$ cat src/rtl/sar_channel_ctrl_pkg.sv
// Shared definitions for the per-channel SAR conversion controller.
//
// Contents:
//   state_e          : controller states (IDLE, SAMPLE, SET, CHECK, DONE)
//   *_DEF            : default field widths of the packed event word
//   event_w()        : total packed event width for a given field set
//   code_lsb()/ts_lsb()/ch_lsb() : bit offsets of the event fields
//
// Event word layout, MSB to LSB: {channel id, time stamp, ADC code}.
package sar_channel_ctrl_pkg;

  typedef enum logic [2:0] {
    ST_IDLE,
    ST_SAMPLE,
    ST_SET,
    ST_CHECK,
    ST_DONE
  } state_e;

  localparam int ADCBITS_DEF      = 6;
  localparam int TIME_STAMP_W_DEF = 24;
  localparam int CHANNEL_ID_W_DEF = 7;
  localparam int EVENT_W_DEF      = CHANNEL_ID_W_DEF + TIME_STAMP_W_DEF + ADCBITS_DEF;

  function automatic int event_w(input int ch_w, input int ts_w, input int adc_w);
    return ch_w + ts_w + adc_w;
  endfunction

  function automatic int code_lsb();
    return 0;
  endfunction

  function automatic int ts_lsb(input int adc_w);
    return adc_w;
  endfunction

  function automatic int ch_lsb(input int ts_w, input int adc_w);
    return ts_w + adc_w;
  endfunction

endpackage

$ cat src/rtl/sar_channel_ctrl.sv
// Per-channel SAR conversion controller.
//
// On a rising hit edge while armed, latches the time stamp, holds the
// sample switch closed for SAMPLE_CYCLES clocks, then runs an MSB-first
// binary search driving dac_word/strobe and reading comp. The finished
// event {CHANNEL_ID, time stamp, code} is offered with valid/ready.
//
// Ports:
//   clk4x        : sole clock
//   reset        : synchronous, active-high reset
//   arm          : channel enable, only consulted in IDLE
//   hit          : discriminator level, rising edge triggers
//   timestamp    : free-running chip time stamp
//   comp         : comparator result, 1 means vin >= DAC
//   sample       : sample switch control
//   strobe       : comparator strobe, one cycle per trial
//   dac_word     : trial DAC code (final code while an event is held)
//   busy         : high whenever not in IDLE
//   hit_dropped  : one-cycle pulse when a rising hit edge is ignored
//   event_valid  : event available
//   event_ready  : arbiter accepts event
//   event_data   : {CHANNEL_ID, ts, code}, MSB to LSB
//
// All outputs come straight from registers.
module sar_channel_ctrl
  import sar_channel_ctrl_pkg::*;
#(
  parameter int ADCBITS       = ADCBITS_DEF,
  parameter int TIME_STAMP_W  = TIME_STAMP_W_DEF,
  parameter int CHANNEL_ID_W  = CHANNEL_ID_W_DEF,
  parameter int CHANNEL_ID    = 0,
  parameter int SAMPLE_CYCLES = 2
) (
  input  logic                                         clk4x,
  input  logic                                         reset,
  input  logic                                         arm,
  input  logic                                         hit,
  input  logic [TIME_STAMP_W-1:0]                      timestamp,
  input  logic                                         comp,
  output logic                                         sample,
  output logic                                         strobe,
  output logic [ADCBITS-1:0]                           dac_word,
  output logic                                         busy,
  output logic                                         hit_dropped,
  output logic                                         event_valid,
  input  logic                                         event_ready,
  output logic [CHANNEL_ID_W+TIME_STAMP_W+ADCBITS-1:0] event_data
);

  localparam int EVENT_W = event_w(CHANNEL_ID_W, TIME_STAMP_W, ADCBITS);
  localparam int KW      = (ADCBITS > 1) ? $clog2(ADCBITS) : 1;
  localparam int SW      = $clog2(SAMPLE_CYCLES + 1);

  state_e                    state_q, state_d;
  logic                      hit_q;
  logic                      sample_q, sample_d;
  logic                      strobe_q, strobe_d;
  logic [ADCBITS-1:0]        dac_q, dac_d;
  logic                      busy_q, busy_d;
  logic                      drop_q, drop_d;
  logic                      valid_q, valid_d;
  logic [EVENT_W-1:0]        data_q, data_d;
  logic [TIME_STAMP_W-1:0]   ts_q, ts_d;
  logic [ADCBITS-1:0]        result_q, result_d;
  logic [KW-1:0]             k_q, k_d;
  logic [SW-1:0]             scnt_q, scnt_d;

  logic                      trig;
  logic [ADCBITS-1:0]        final_code;

  assign trig = hit & ~hit_q;

  // On the last CHECK, bit 0 of result_q is still clear, so OR-ing in comp
  // yields the completed code one cycle before result_q holds it.
  assign final_code = result_q | ADCBITS'(comp);

  always_comb begin
    state_d  = state_q;
    sample_d = sample_q;
    strobe_d = 1'b0;
    dac_d    = dac_q;
    valid_d  = valid_q;
    data_d   = data_q;
    ts_d     = ts_q;
    result_d = result_q;
    k_d      = k_q;
    scnt_d   = scnt_q;
    drop_d   = trig && (state_q != ST_IDLE);

    case (state_q)
      ST_IDLE: begin
        if (trig && arm) begin
          ts_d     = timestamp;
          sample_d = 1'b1;
          result_d = '0;
          scnt_d   = SW'(SAMPLE_CYCLES - 1);
          state_d  = ST_SAMPLE;
        end
      end

      ST_SAMPLE: begin
        if (scnt_q == '0) begin
          sample_d = 1'b0;
          k_d      = KW'(ADCBITS - 1);
          state_d  = ST_SET;
        end else begin
          scnt_d = scnt_q - SW'(1);
        end
      end

      ST_SET: begin
        dac_d    = result_q | (ADCBITS'(1) << k_q);
        strobe_d = 1'b1;
        state_d  = ST_CHECK;
      end

      ST_CHECK: begin
        result_d[k_q] = comp;
        if (k_q == '0) begin
          data_d  = {CHANNEL_ID_W'(CHANNEL_ID), ts_q, final_code};
          dac_d   = final_code;
          state_d = ST_DONE;
        end else begin
          k_d     = k_q - KW'(1);
          state_d = ST_SET;
        end
      end

      ST_DONE: begin
        // First DONE cycle raises valid; the handshake is judged on valid_q.
        if (!valid_q) begin
          valid_d = 1'b1;
        end else if (event_ready) begin
          valid_d = 1'b0;
          state_d = ST_IDLE;
        end
      end

      default: state_d = ST_IDLE;
    endcase

    busy_d = (state_d != ST_IDLE);
  end

  always_ff @(posedge clk4x) begin
    if (reset) begin
      state_q  <= ST_IDLE;
      hit_q    <= 1'b0;
      sample_q <= 1'b0;
      strobe_q <= 1'b0;
      dac_q    <= '0;
      busy_q   <= 1'b0;
      drop_q   <= 1'b0;
      valid_q  <= 1'b0;
      data_q   <= '0;
      ts_q     <= '0;
      result_q <= '0;
      k_q      <= '0;
      scnt_q   <= '0;
    end else begin
      state_q  <= state_d;
      hit_q    <= hit;
      sample_q <= sample_d;
      strobe_q <= strobe_d;
      dac_q    <= dac_d;
      busy_q   <= busy_d;
      drop_q   <= drop_d;
      valid_q  <= valid_d;
      data_q   <= data_d;
      ts_q     <= ts_d;
      result_q <= result_d;
      k_q      <= k_d;
      scnt_q   <= scnt_d;
    end
  end

  assign sample      = sample_q;
  assign strobe      = strobe_q;
  assign dac_word    = dac_q;
  assign busy        = busy_q;
  assign hit_dropped = drop_q;
  assign event_valid = valid_q;
  assign event_data  = data_q;

endmodule

$ cat config.mk
export PLATFORM = ihp-sg13g2
export DESIGN_NAME = sar_channel_ctrl
export DESIGN_NICKNAME = d
export VERILOG_FILES = /design/src/rtl/sar_channel_ctrl_pkg.sv /design/src/rtl/sar_channel_ctrl.sv
export SDC_FILE = /design/constraint.sdc
export NUM_CORES = 1
export LEC_CHECK = 0
export BUFFER_PORTS_ARGS = -buffer_cell sg13g2_buf_4
export CORE_MARGIN = 22
export CORE_UTILIZATION = 59
export DETAILED_ROUTE_END_ITERATION = 10
export HOLD_SLACK_MARGIN = 0.1
export PLACE_DENSITY = 0.87
export SKIP_LAST_GASP = 1
export SYNTH_ARGS = -nofsm -noshare
export SYNTH_HDL_FRONTEND = slang
export SYNTH_SLANG_ARGS = --single-unit
$ cat constraint.sdc
create_clock -name clk4x -period 2.9 [get_ports clk4x]
set_input_delay 0 -clock clk4x [delete_from_list [all_inputs] [get_ports clk4x]]
set_output_delay 0 -clock clk4x [all_outputs]
set_load 0.01 [all_outputs]
==> results by group, run 1 <==
Setup path
  – Critical path peak fanout: 8
  – Crit. End Element: flop
  – CP startpoint kind: flop
  – Setup CP Type: flop to flop
  – Worst EP arrival: 1.97 ns
  – WP data required: 3.12 ns
  – Worst R2R Path Depth: 7

Yosys
  – Post-Synthesis Cells: 386
  – Post-synthesis sequential area ratio: 58.4%
  – Syn_area_per_cell: 17.4 um2
  – #FFs+latches synth: 80
  – Largest family of logic cells by synthesized area: simple AND/OR/NAND/NOR gates
  – Synth Cell Area: 6710 um2
  – Library cells used by synthesis: 29
  – Top cells by area, synth: dfrbpq_1, nand2_1, a21oi_1, a21oi_2, buf_1
  – Ys flop type: dfrbpq_1
  – XOR/XNOR Fraction of Synth Area: 0%
  – YS warnings: 1
  – Post-synth top area share: 58.4%
  – Multiplexer area fraction after synthesis: 0.270%
  – Post-synthesis compound-gate area fraction: 13.1%
  – Post-synthesis simple-gate area fraction: 22.3%
  – Largest area contributor in the netlist: dfrbpq_1

Floorplan
  – # Taps: 0
  – Die span in y: 151 um
  – IO Pins: 78
  – Die footprint: 22700 um2
  – Starting Density: 59.7%
  – Number of core rows: 28
  – Die W: 151 um
  – Core area: 11200 um2

Cells and area
  – Commonest non-fill, non-tap cell in the layout: nand2_1
  – Antenna diodes: 0
  – Area occupied by multi-input gates: 2400 um2
  – Non-filler cells, final: 591
  – Fin nets: 623
  – Fill cells: 424
  – Register area: 3920 um2
  – Share of layout cells above drive strength 1: 21.5%
  – Area delta synth->final: 37.2%
  – Most frequent cells in the layout: nand2_1, dfrbpq_1, tiehi

Run
  – Max_cap viols: 0

Run status
  – Failing checks: max-fanout violations
  – Status: complete, but fails checks

Timing
  – Clock skew: 0.0105 ns
  – Final setup TNS: 0 ns
  – Slew Viols, Final: 0
  – Final hold vios: 0
  – Finish-stage setup viols: 0
  – Max-fanout violation count: 1
  – Worst Tran Pin Value: 0.362 ns
  – RSZ-0062 raised after global routing: no
  – Fmax achieved: 0.572 GHz
  – Fin crit share: 60.3%
  – Slew margin rel.: 85.5%
  – Tmin final: 1.75 ns

Routing
  – DR vias/cell: 5.26
  – DRT Wirelength: 13200 um
  – Routed wl Metal4: 424 um
  – Metal3 WL: 5150 um
  – DR iter-0 viols: 181
  – Routed len/inst: 22.3 um
  – Remaining antenna violation count: 0
  – DR vias: 3111
  – Metal2 Routed Length: 7630 um
  – 1st-pass router iterations: 4
  – Number of remaining DRC errors: 0

CTS
  – TritonCTS Buffers: 17
  – Deepest clock path buffer count: 2
  – Clock Tree Root: buf_4
  – H-tree depth reported by CTS: 4
  – Clock transition at path regs: 0.03 ns
  – CTS tree: built
  – Clock latency on the worst-skew pair: 0.34 ns
  – PostCTS Resize Cnt: 0
  – Clk sinks: 80

Placement
  – Placed cells: 541
  – I/O Buffers: 70
  – Final HPWL DP: 9760 um
  – Placer Congestion: 0.521

Hold path
  – Hold path cells: 4
  – Hold WC Path Type: input port to flop

Power and ir drop
  – PD cells: 262 nW/um2
  – LEAKAGE: 200 nW
  – VDD IR max: 0.00223 V

GRT
  – GRT Util Overall: 8.44%
  – Vias in the first global route: 3214
  – Initial antenna violation count: 0
  – Largest net degree at the start of global routing: 17
  – Global-route wire length before repair: 21000 um
  – Gr ovfl total: 0
==> power breakdown <==
group          internal [W]  total [W]  switching, W
registers           0.00154    0.00155     0.0000118
logic             0.0000851   0.000180     0.0000946
clock network      0.000415   0.000681      0.000266
total               0.00204    0.00241      0.000372
==> synth_stat cells, drive strengths merged, types with 5 or more instances <==
library cell	n
a21oi	68
buf	36
dfrbpq	80
inv	9
nand2	109
nand2b	5
nand4	8
nor2	12
nor3	18
nor4	5
o21ai	12
==> stage by stage <==
step / util (%) / cell area (um2) / power, W / hold slack (ns) / setup slack (ns)
2_1_floorplan: - / 7320 / 0.00166 / 0.0964 / 1.84
3_3_place_gp: 73.7 / 8280 / 0.00170 / 0.165 / 1.48
3_5_place_dp: 73.7 / 8280 / 0.00171 / 0.167 / 1.46
4_1_cts: 82.0 / 9210 / 0.00242 / 0.201 / 1.13
5_1_grt: 82.0 / 9210 / 0.00247 / 0.191 / 1.01
6_report: 82.0 / 9210 / 0.00241 / 0.217 / 1.15
==> state kept, by name, indices dropped and copies added (netlist names) <==
name         flops
busy             1
dac_word         6
event_data      30
event_valid      1
hit_dropped      1
hit_q            1
k_q              3
result_q         6
sample           1
scnt_q           2
state_q          3
strobe           1
ts_q            24
==> cells by family after synthesis <==
logic type	Yosys count
AO/OA/AOI/OAI	84
buffers and inverters	45
flip-flops	80
multiplexers	1
other	2
AND/OR/NAND/NOR	174
==> metal layers <==
layer | vias up | GRT usage [%] | share of wire [%]
Metal2 | 1380 | 23.3 | 58
Metal1 | 1674 | - | -
Metal4 | 0 | 0.483 | 3.2
Metal3 | 57 | 11.5 | 39
Metal5 | - | 0 | 0
==> critical path, stage by stage, from the launching register on <==
cell           delay [ns]
dfrbpq_1             0.17
buf_1                0.13
buf_1                0.17
nor4_2               0.34
buf_1                0.30
nand2_2              0.10
a21oi_2              0.06
dlygate4sd3_1        0.37
==> worst paths after layout <==
check / slack, ns / end / start
worst max-delay path: 1.15 / ts_q[16]$_SDFFE_PP0P_ / state_q[2]$_SDFF_PP0_
worst min register to register: 0.29 / hit_dropped$_SDFF_PP0_ / hit_q$_SDFF_PP0_
worst min-delay path: 0.22 / ts_q[19]$_SDFFE_PP0P_ / timestamp[19]
worst max register to register: 1.15 / ts_q[16]$_SDFFE_PP0P_ / state_q[2]$_SDFF_PP0_
==> area by class of cell <==
class | count | area share [%]
multi-input combinational | 259 | 26.1
timing repair buffer | 139 | 19.7
tie | 87 | 6.86
clock buffer | 17 | 4.26
sequential | 80 | 42.6
inverter | 9 | 0.532
==> repair_timing <==
item	CTS	global route
hold buffers	33	0
endpoints found under the setup margin	0	0
setup buffers	0	0
hold endpoints to repair	46	0
Power figures use the tool's default switching activity.
==> run 2: changes to the inputs <==
--- a/config.mk
+++ b/config.mk
@@ -7,10 +7,10 @@
 export LEC_CHECK = 0
 export BUFFER_PORTS_ARGS = -buffer_cell sg13g2_buf_4
 export CORE_MARGIN = 22
-export CORE_UTILIZATION = 59
+export CORE_UTILIZATION = 50
 export DETAILED_ROUTE_END_ITERATION = 10
 export HOLD_SLACK_MARGIN = 0.1
-export PLACE_DENSITY = 0.87
+export PLACE_DENSITY = 0.78
 export SKIP_LAST_GASP = 1
 export SYNTH_ARGS = -nofsm -noshare
 export SYNTH_HDL_FRONTEND = slang
==> constraint.sdc (replaced) <==
create_clock -name clk4x -period 1.6 [get_ports clk4x]
set_input_delay 0 -clock clk4x [delete_from_list [all_inputs] [get_ports clk4x]]
set_output_delay 0 -clock clk4x [all_outputs]
set_load 0.01 [all_outputs]
==> run 2 against run 1 <==
The flow still finishes with violations (max-fanout violations). Global-route usage fell by 1.4 points. Clock skew fell by 0.0072 ns. Largest power group unchanged. Clock power is 82% higher. Non-clock buffer count is 1 higher. Critical endpoint is now ts_q[14]$_SDFFE_PP0P_. Utilization down 12 points. Sequential cell count stayed put. Final cell count increased by 0.17%. Total power up 82%.
==> results by group, run 2 (synthesized netlist as in run 1, its figures left out) <==
Cells and area
  – Most frequent cells in the layout: nand2_1, dfrbpq_1, tiehi
  – Share of layout cells above drive strength 1: 22.5% (+0.98 points)
  – Commonest non-fill, non-tap cell in the layout: nand2_1
  – Fin nets: 624 (+0.16%)
  – Max reg flops: 30 (unchanged)
  – Antenna diodes: 0 (unchanged)
  – Area delta synth->final: 37.8%

Routing
  – 1st-pass router iterations: 4 (unchanged)
  – DR vias/cell: 5.19 (-1.3%)
  – Routed len/inst: 21.8 um (-2.7%)
  – Number of remaining DRC errors: 0 (unchanged)
  – Remaining antenna violation count: 0 (unchanged)
  – DR vias: 3075 (-1.2%)
  – DR iter-0 viols: 170 (-6.1%)
  – DRT Wirelength: 12900 um (-2.5%)

GRT
  – Global-route wire length before repair: 20600 um (-2.2%)
  – Vias in the first global route: 3200 (-0.44%)
  – Largest net degree at the start of global routing: 17 (unchanged)
  – GRT Util Overall: 7.07% (-1.4 points)
  – Initial antenna violation count: 0 (unchanged)
  – Gr ovfl total: 0 (unchanged)

Floorplan
  – Die span in y: 160 um (+6.1%)
  – Die W: 160 um (+6.1%)
  – Die footprint: 25500 um2 (+13%)
  – Starting Density: 51.1% (-8.6 points)
  – Number of core rows: 30 (+7.1%)
  – # Taps: 0 (unchanged)
  – IO Pins: 78 (unchanged)
  – Core area: 13100 um2 (+17%)

Hold path
  – Hold WC Path Type: input port to flop

Timing
  – Final hold vios: 0 (unchanged)
  – Finish-stage setup viols: 0 (unchanged)
  – Worst Tran Pin Value: 0.453 ns (+0.0901 ns)
  – Slew Viols, Final: 0 (unchanged)
  – Max-fanout violation count: 1 (unchanged)
  – Clock skew: 0.00328 ns (-0.00724 ns)
  – Tmin final: 1.40 ns (-0.352 ns)
  – Slew margin rel.: 82.0% (-3.6 points)
  – Fmax achieved: 0.716 GHz (+25%)
  – Fin crit share: 87.3% (+27 points)
  – RSZ-0062 raised after global routing: no
  – Final setup TNS: 0 ns (unchanged)

Power and ir drop
  – PD cells: 474 nW/um2 (+81%)
  – Comb power frac: 7.5% (about the same)
  – Switch share: 15.6% (+0.17 points)
  – LEAKAGE: 305 nW (+53%)
  – Switch Pwr: 0.000684 W (+84%)
  – VDD IR max: 0.0104 V (+360%)
  – Flop pwr share: 64.1% (about the same)
  – Clock network power share: 28.4% (about the same)
  – Int Pwr: 0.00369 W (+81%)
  – Power consumption: 0.00438 W (+82%)

CTS
  – TritonCTS Buffers: 17 (unchanged)
  – Clock transition at path regs: 0.03 ns (about the same)
  – PostCTS Resize Cnt: 0 (unchanged)
  – Clock latency on the worst-skew pair: 0.33 ns (about the same)
  – CTS Hold Bufs: 30 (-9.1%)
  – Post-CTS setup buffer count: 0 (unchanged)
  – Deepest clock path buffer count: 2 (unchanged)
  – H-tree depth reported by CTS: 4 (unchanged)
  – Clk sinks: 80 (unchanged)
  – CTS tree: built
  – Clock Tree Root: buf_4

Run status
  – Failing checks: max-fanout violations
  – Status: complete, but fails checks

Setup path
  – Setup CP Type: flop to flop
  – Critical path peak fanout: 7 (-1)
  – Worst-path cell chain: nand3b_1 > nor4_2 > buf_1 > nand2_2 > a21oi_2
  – Critical Path Max Stage Delay: 0.43 ns (+0.06 ns)
  – CP max stage cell: nor4_2
  – Worst EP arrival: 1.60 ns (-0.37 ns)
  – CP startpoint kind: flop
  – Crit. End Element: flop
  – WP data required: 1.81 ns (-1.31 ns)
  – Buf/Inv on CP: 1 (-3)
  – Worst path top cell family by delay: simple AND/OR/NAND/NOR gates

Placement
  – Placer Congestion: 0.511 (-2.0%)
  – Final HPWL DP: 9930 um (+1.7%)
  – I/O Buffers: 70 (unchanged)

Run
  – Max_cap viols: 0 (unchanged)
## run 2: cell types whose count changed in the layout (fill, tap and decap cells not counted), sizes merged
cell / change
buf: +4
dlygate4sd3: -3
## run 2: power groups by stage
stage,Sequential (W),Clock (W),Combinational [W]
floorplan,0.00283,0,0.000175
finish,0.00281,0.00124,0.000328
CTS,0.00281,0.00127,0.000323
detailed placement,0.00283,0,0.000274
global placement,0.00283,0,0.000269
global route,0.00281,0.00133,0.000360
## run 2: per-layer routing
layer   vias up  share of wire [%]  global-route usage, %  routed length (um)
Metal1     1678                  -                      -                   -
Metal2     1348                 58                   19.2                7420
Metal3       47                 40                   10.0                5110
Metal4        2                2.5                  0.213                 326
Metal5        -               0.12                      0                  16
## run 2: stage by stage
| stage | std cells | setup WS, ns | utilization, % | instance area [um2] | hold WS [ns] |
|---|---|---|---|---|---|
| 6_report | 592 | 0.203 | 70.4 | 9240 | 0.213 |
| 3_3_place_gp | 545 | 0.311 | 63.7 | 8360 | 0.165 |
| 2_1_floorplan | 471 | 0.537 | - | 7320 | 0.0964 |
| 5_1_grt | 592 | 0.128 | 70.4 | 9240 | 0.186 |
| 3_5_place_dp | 545 | 0.230 | 63.7 | 8360 | 0.168 |
| 4_1_cts | 592 | 0.208 | 70.4 | 9240 | 0.200 |
## run 2: path summary, 6_finish.rpt
path | end | slack, ns | startpoint | cells past startpoint
hold / removal | ts_q[18]$_SDFFE_PP0P_ | 0.21 | timestamp[18] | 4
hold reg to reg | hit_dropped$_SDFF_PP0_ | 0.28 | hit_q$_SDFF_PP0_ | 1
setup / recovery | ts_q[14]$_SDFFE_PP0P_ | 0.20 | hit_q$_SDFF_PP0_ | 5
setup reg to reg | ts_q[14]$_SDFFE_PP0P_ | 0.20 | hit_q$_SDFF_PP0_ | 5
## run 2: cell type report
| type | instances | area, um2 |
|---|---|---|
| Sequential cell | 80 | 3920 |
| Fill cell | 617 | 3880 |
| Multi-Input combinational cell | 259 | 2400 |
| Timing Repair Buffer | 140 | 1850 |
| Tie cell | 87 | 631 |
| Clock buffer | 17 | 392 |
| Inverter | 9 | 49.0 |
## run 2: worst reg2reg max path: stages (launching register included)
cell and delay, ns:
dfrbpq_1 0.19, nand3b_1 0.25, nor4_2 0.43, buf_1 0.26, nand2_2 0.09, a21oi_2 0.06
==> run 3: changes to the inputs <==
--- a/config.mk
+++ b/config.mk
@@ -6,11 +6,11 @@
 export NUM_CORES = 1
 export LEC_CHECK = 0
 export BUFFER_PORTS_ARGS = -buffer_cell sg13g2_buf_4
-export CORE_MARGIN = 22
-export CORE_UTILIZATION = 50
+export CORE_MARGIN = 20
+export CORE_UTILIZATION = 55
 export DETAILED_ROUTE_END_ITERATION = 10
 export HOLD_SLACK_MARGIN = 0.1
-export PLACE_DENSITY = 0.78
+export PLACE_DENSITY = 0.82
 export SKIP_LAST_GASP = 1
 export SYNTH_ARGS = -nofsm -noshare
 export SYNTH_HDL_FRONTEND = slang
==> constraint.sdc (replaced) <==
create_clock -name clk4x -period 1.48 [get_ports clk4x]
set_input_delay 0 -clock clk4x [delete_from_list [all_inputs] [get_ports clk4x]]
set_output_delay 0 -clock clk4x [all_outputs]
set_load 0.01 [all_outputs]
==> run 3 against run 2 <==
The run still ends with max-fanout violations unresolved. Global-route usage rose by 1.0 points. Clock-buffer cell count unchanged. Sequential share of layout area grew 0.083 points. Clock skew increased by 0.0049 ns. Combinational power rose by 7.0%. Register-to-register slack improved by 0.03 ns. Utilization is 8.8 points higher. Largest power group unchanged.
==> results by group, run 3 (synthesized netlist as in run 1, its figures left out) <==
Run status
  – Status: complete, but fails checks
  – Failing checks: max-fanout violations

Setup path
  – CP startpoint kind: flop
  – Setup CP Type: flop to flop
  – WP data required: 1.69 ns (-0.12 ns)
  – Crit. End Element: flop
  – Crit path from: hit_q$_SDFF_PP0_
  – Crit path capture: ts_q[23]$_SDFFE_PP0P_
  – Worst R2R Path Depth: 6 (+1)
  – Reg2Reg Setup Slack: 0.23 ns (+0.03 ns)
  – Worst reg2reg endpoint: ts_q[23]$_SDFFE_PP0P_
  – Critical path peak fanout: 7 (unchanged)
  – R2r startpoint: hit_q$_SDFF_PP0_
  – Worst EP arrival: 1.46 ns (-0.14 ns)

Floorplan
  – IO Pins: 78 (unchanged)
  – Core area: 11600 um2 (-11%)
  – Die span in y: 150 um (-5.9%)
  – Die footprint: 22600 um2 (-11%)
  – Starting Density: 57.7% (+6.5 points)
  – Number of core rows: 28 (-6.7%)
  – Die W: 150 um (-5.9%)
  – # Taps: 0 (unchanged)

Timing
  – Clock skew: 0.00814 ns (+0.00486 ns)
  – RSZ-0062 raised after global routing: no
  – Finish-stage setup viols: 0 (unchanged)
  – Max-fanout violation count: 1 (unchanged)
  – Final setup TNS: 0 ns (unchanged)
  – Final setup margin: 0.232 ns (+0.0288 ns)
  – Tmin final: 1.25 ns (-0.149 ns)
  – Final hold vios: 0 (unchanged)
  – Slew Viols, Final: 0 (unchanged)
  – Fmax achieved: 0.801 GHz (+12%)
  – Fin crit share: 84.4% (-3.0 points)
  – Worst Tran Pin Value: 0.354 ns (-0.0984 ns)
  – Slew margin rel.: 85.9% (+3.9 points)

GRT
  – Global-route wire length before repair: 20500 um (-0.59%)
  – Largest net degree at the start of global routing: 17 (unchanged)
  – Vias in the first global route: 3252 (+1.6%)
  – GRT Util Overall: 8.12% (+1.0 points)
  – Gr ovfl total: 0 (unchanged)
  – Initial antenna violation count: 0 (unchanged)

Run
  – Max_cap viols: 0 (unchanged)

CTS
  – H-tree depth reported by CTS: 4 (unchanged)
  – Clock Tree Root: buf_4
  – CTS tree: built
  – Deepest clock path buffer count: 2 (unchanged)
  – Clock transition at path regs: 0.03 ns (about the same)
  – Clk sinks: 80 (unchanged)
  – TritonCTS Buffers: 17 (unchanged)
  – Clock latency on the worst-skew pair: 0.34 ns (about the same)

Cells and area
  – Max reg flops: 30 (unchanged)
  – Share of layout cells above drive strength 1: 22.0% (-0.49 points)
  – Util after Layout: 79.3% (+8.8 points)
  – Area delta synth->final: 37.5%
  – Most frequent cells in the layout: nand2_1, dfrbpq_1, tiehi
  – Commonest non-fill, non-tap cell in the layout: nand2_1
  – Fin nets: 628 (+0.64%)
  – Antenna diodes: 0 (unchanged)

Hold path
  – Worst hold start: timestamp[7]
  – Hold WC Path Type: input port to flop

Routing
  – DR vias: 3152 (+2.5%)
  – 1st-pass router iterations: 4 (unchanged)
  – DR iter-0 viols: 177 (+4.1%)
  – DR vias/cell: 5.29 (+1.8%)
  – DRT Wirelength: 12900 um (+0.47%)
  – Number of remaining DRC errors: 0 (unchanged)
  – Routed len/inst: 21.7 um (-0.21%)
  – Remaining antenna violation count: 0 (unchanged)

Power and ir drop
  – PD cells: 511 nW/um2 (+7.9%)
  – LEAKAGE: 222 nW (-27%)
  – Power consumption: 0.00472 W (+7.7%)
  – VDD IR max: 0.00628 V (-39%)

Placement
  – Dpl ws: 0.245 ns (+0.0147 ns)
  – I/O Buffers: 70 (unchanged)
  – Placer Congestion: 0.538 (+5.3%)
  – Final HPWL DP: 9770 um (-1.6%)
[run 3: cell count changes in the layout (fill, tap and decap cells not counted), sizes merged]
cell  before  now
buf      127  131
[run 3: layout make-up]
class | instances | area, um2
repair buffers | 144 | 1830
clock buffers | 17 | 392
fillers | 447 | 2410
inverters | 9 | 49.0
flip-flops and latches | 80 | 3920
multi-input cells | 259 | 2400
tie cells | 87 | 631
[run 3: worst min path at each step]
| stage | cells past startpoint | end |
|---|---|---|
| 2_1_floorplan | 2 | hit_q$_SDFF_PP0_ |
| 3_3_place_gp | 3 | ts_q[16]$_SDFFE_PP0P_ |
| 3_5_place_dp | 3 | ts_q[20]$_SDFFE_PP0P_ |
| 4_1_cts | 4 | ts_q[6]$_SDFFE_PP0P_ |
| 5_1_grt | 4 | ts_q[18]$_SDFFE_PP0P_ |
| 6_report | 4 | ts_q[7]$_SDFFE_PP0P_ |
[run 3: critical path, cell delays in order (launching register included)]
cell and delay [ns]:
dfrbpq_1 0.18, nand3b_1 0.18, nor4_2 0.18, buf_1 0.17
buf_1 0.23, nand2_1 0.11, a21oi_1 0.07
[run 3: what timing repair did]
item,in CTS,in global routing
hold buffers,30,0
hold endpoints to repair,45,0
gates resized for setup,0,0
setup buffers,0,0
[run 3: metrics by stage]
stage | std cells | cell area [um2] | hold slack (ns)
finish | 596 | 9220 | 0.211
global route | 596 | 9220 | 0.186
CTS | 596 | 9220 | 0.193
detailed placement | 549 | 8340 | 0.167
global placement | 549 | 8340 | 0.163
floorplan | 471 | 7320 | 0.0964
[run 3: per-layer routing]
metal	track usage [%]	wire, um	up-vias
Metal5	0	0	-
Metal4	0.103	229	0
Metal3	11.8	5230	53
Metal2	21.8	7480	1409
Metal1	-	-	1690
[run 3: report_power, final]
group | internal, W | switching [W]
Sequential | 0.00301 | 0.0000275
Clock | 0.000814 | 0.000516
Combinational | 0.000168 | 0.000183
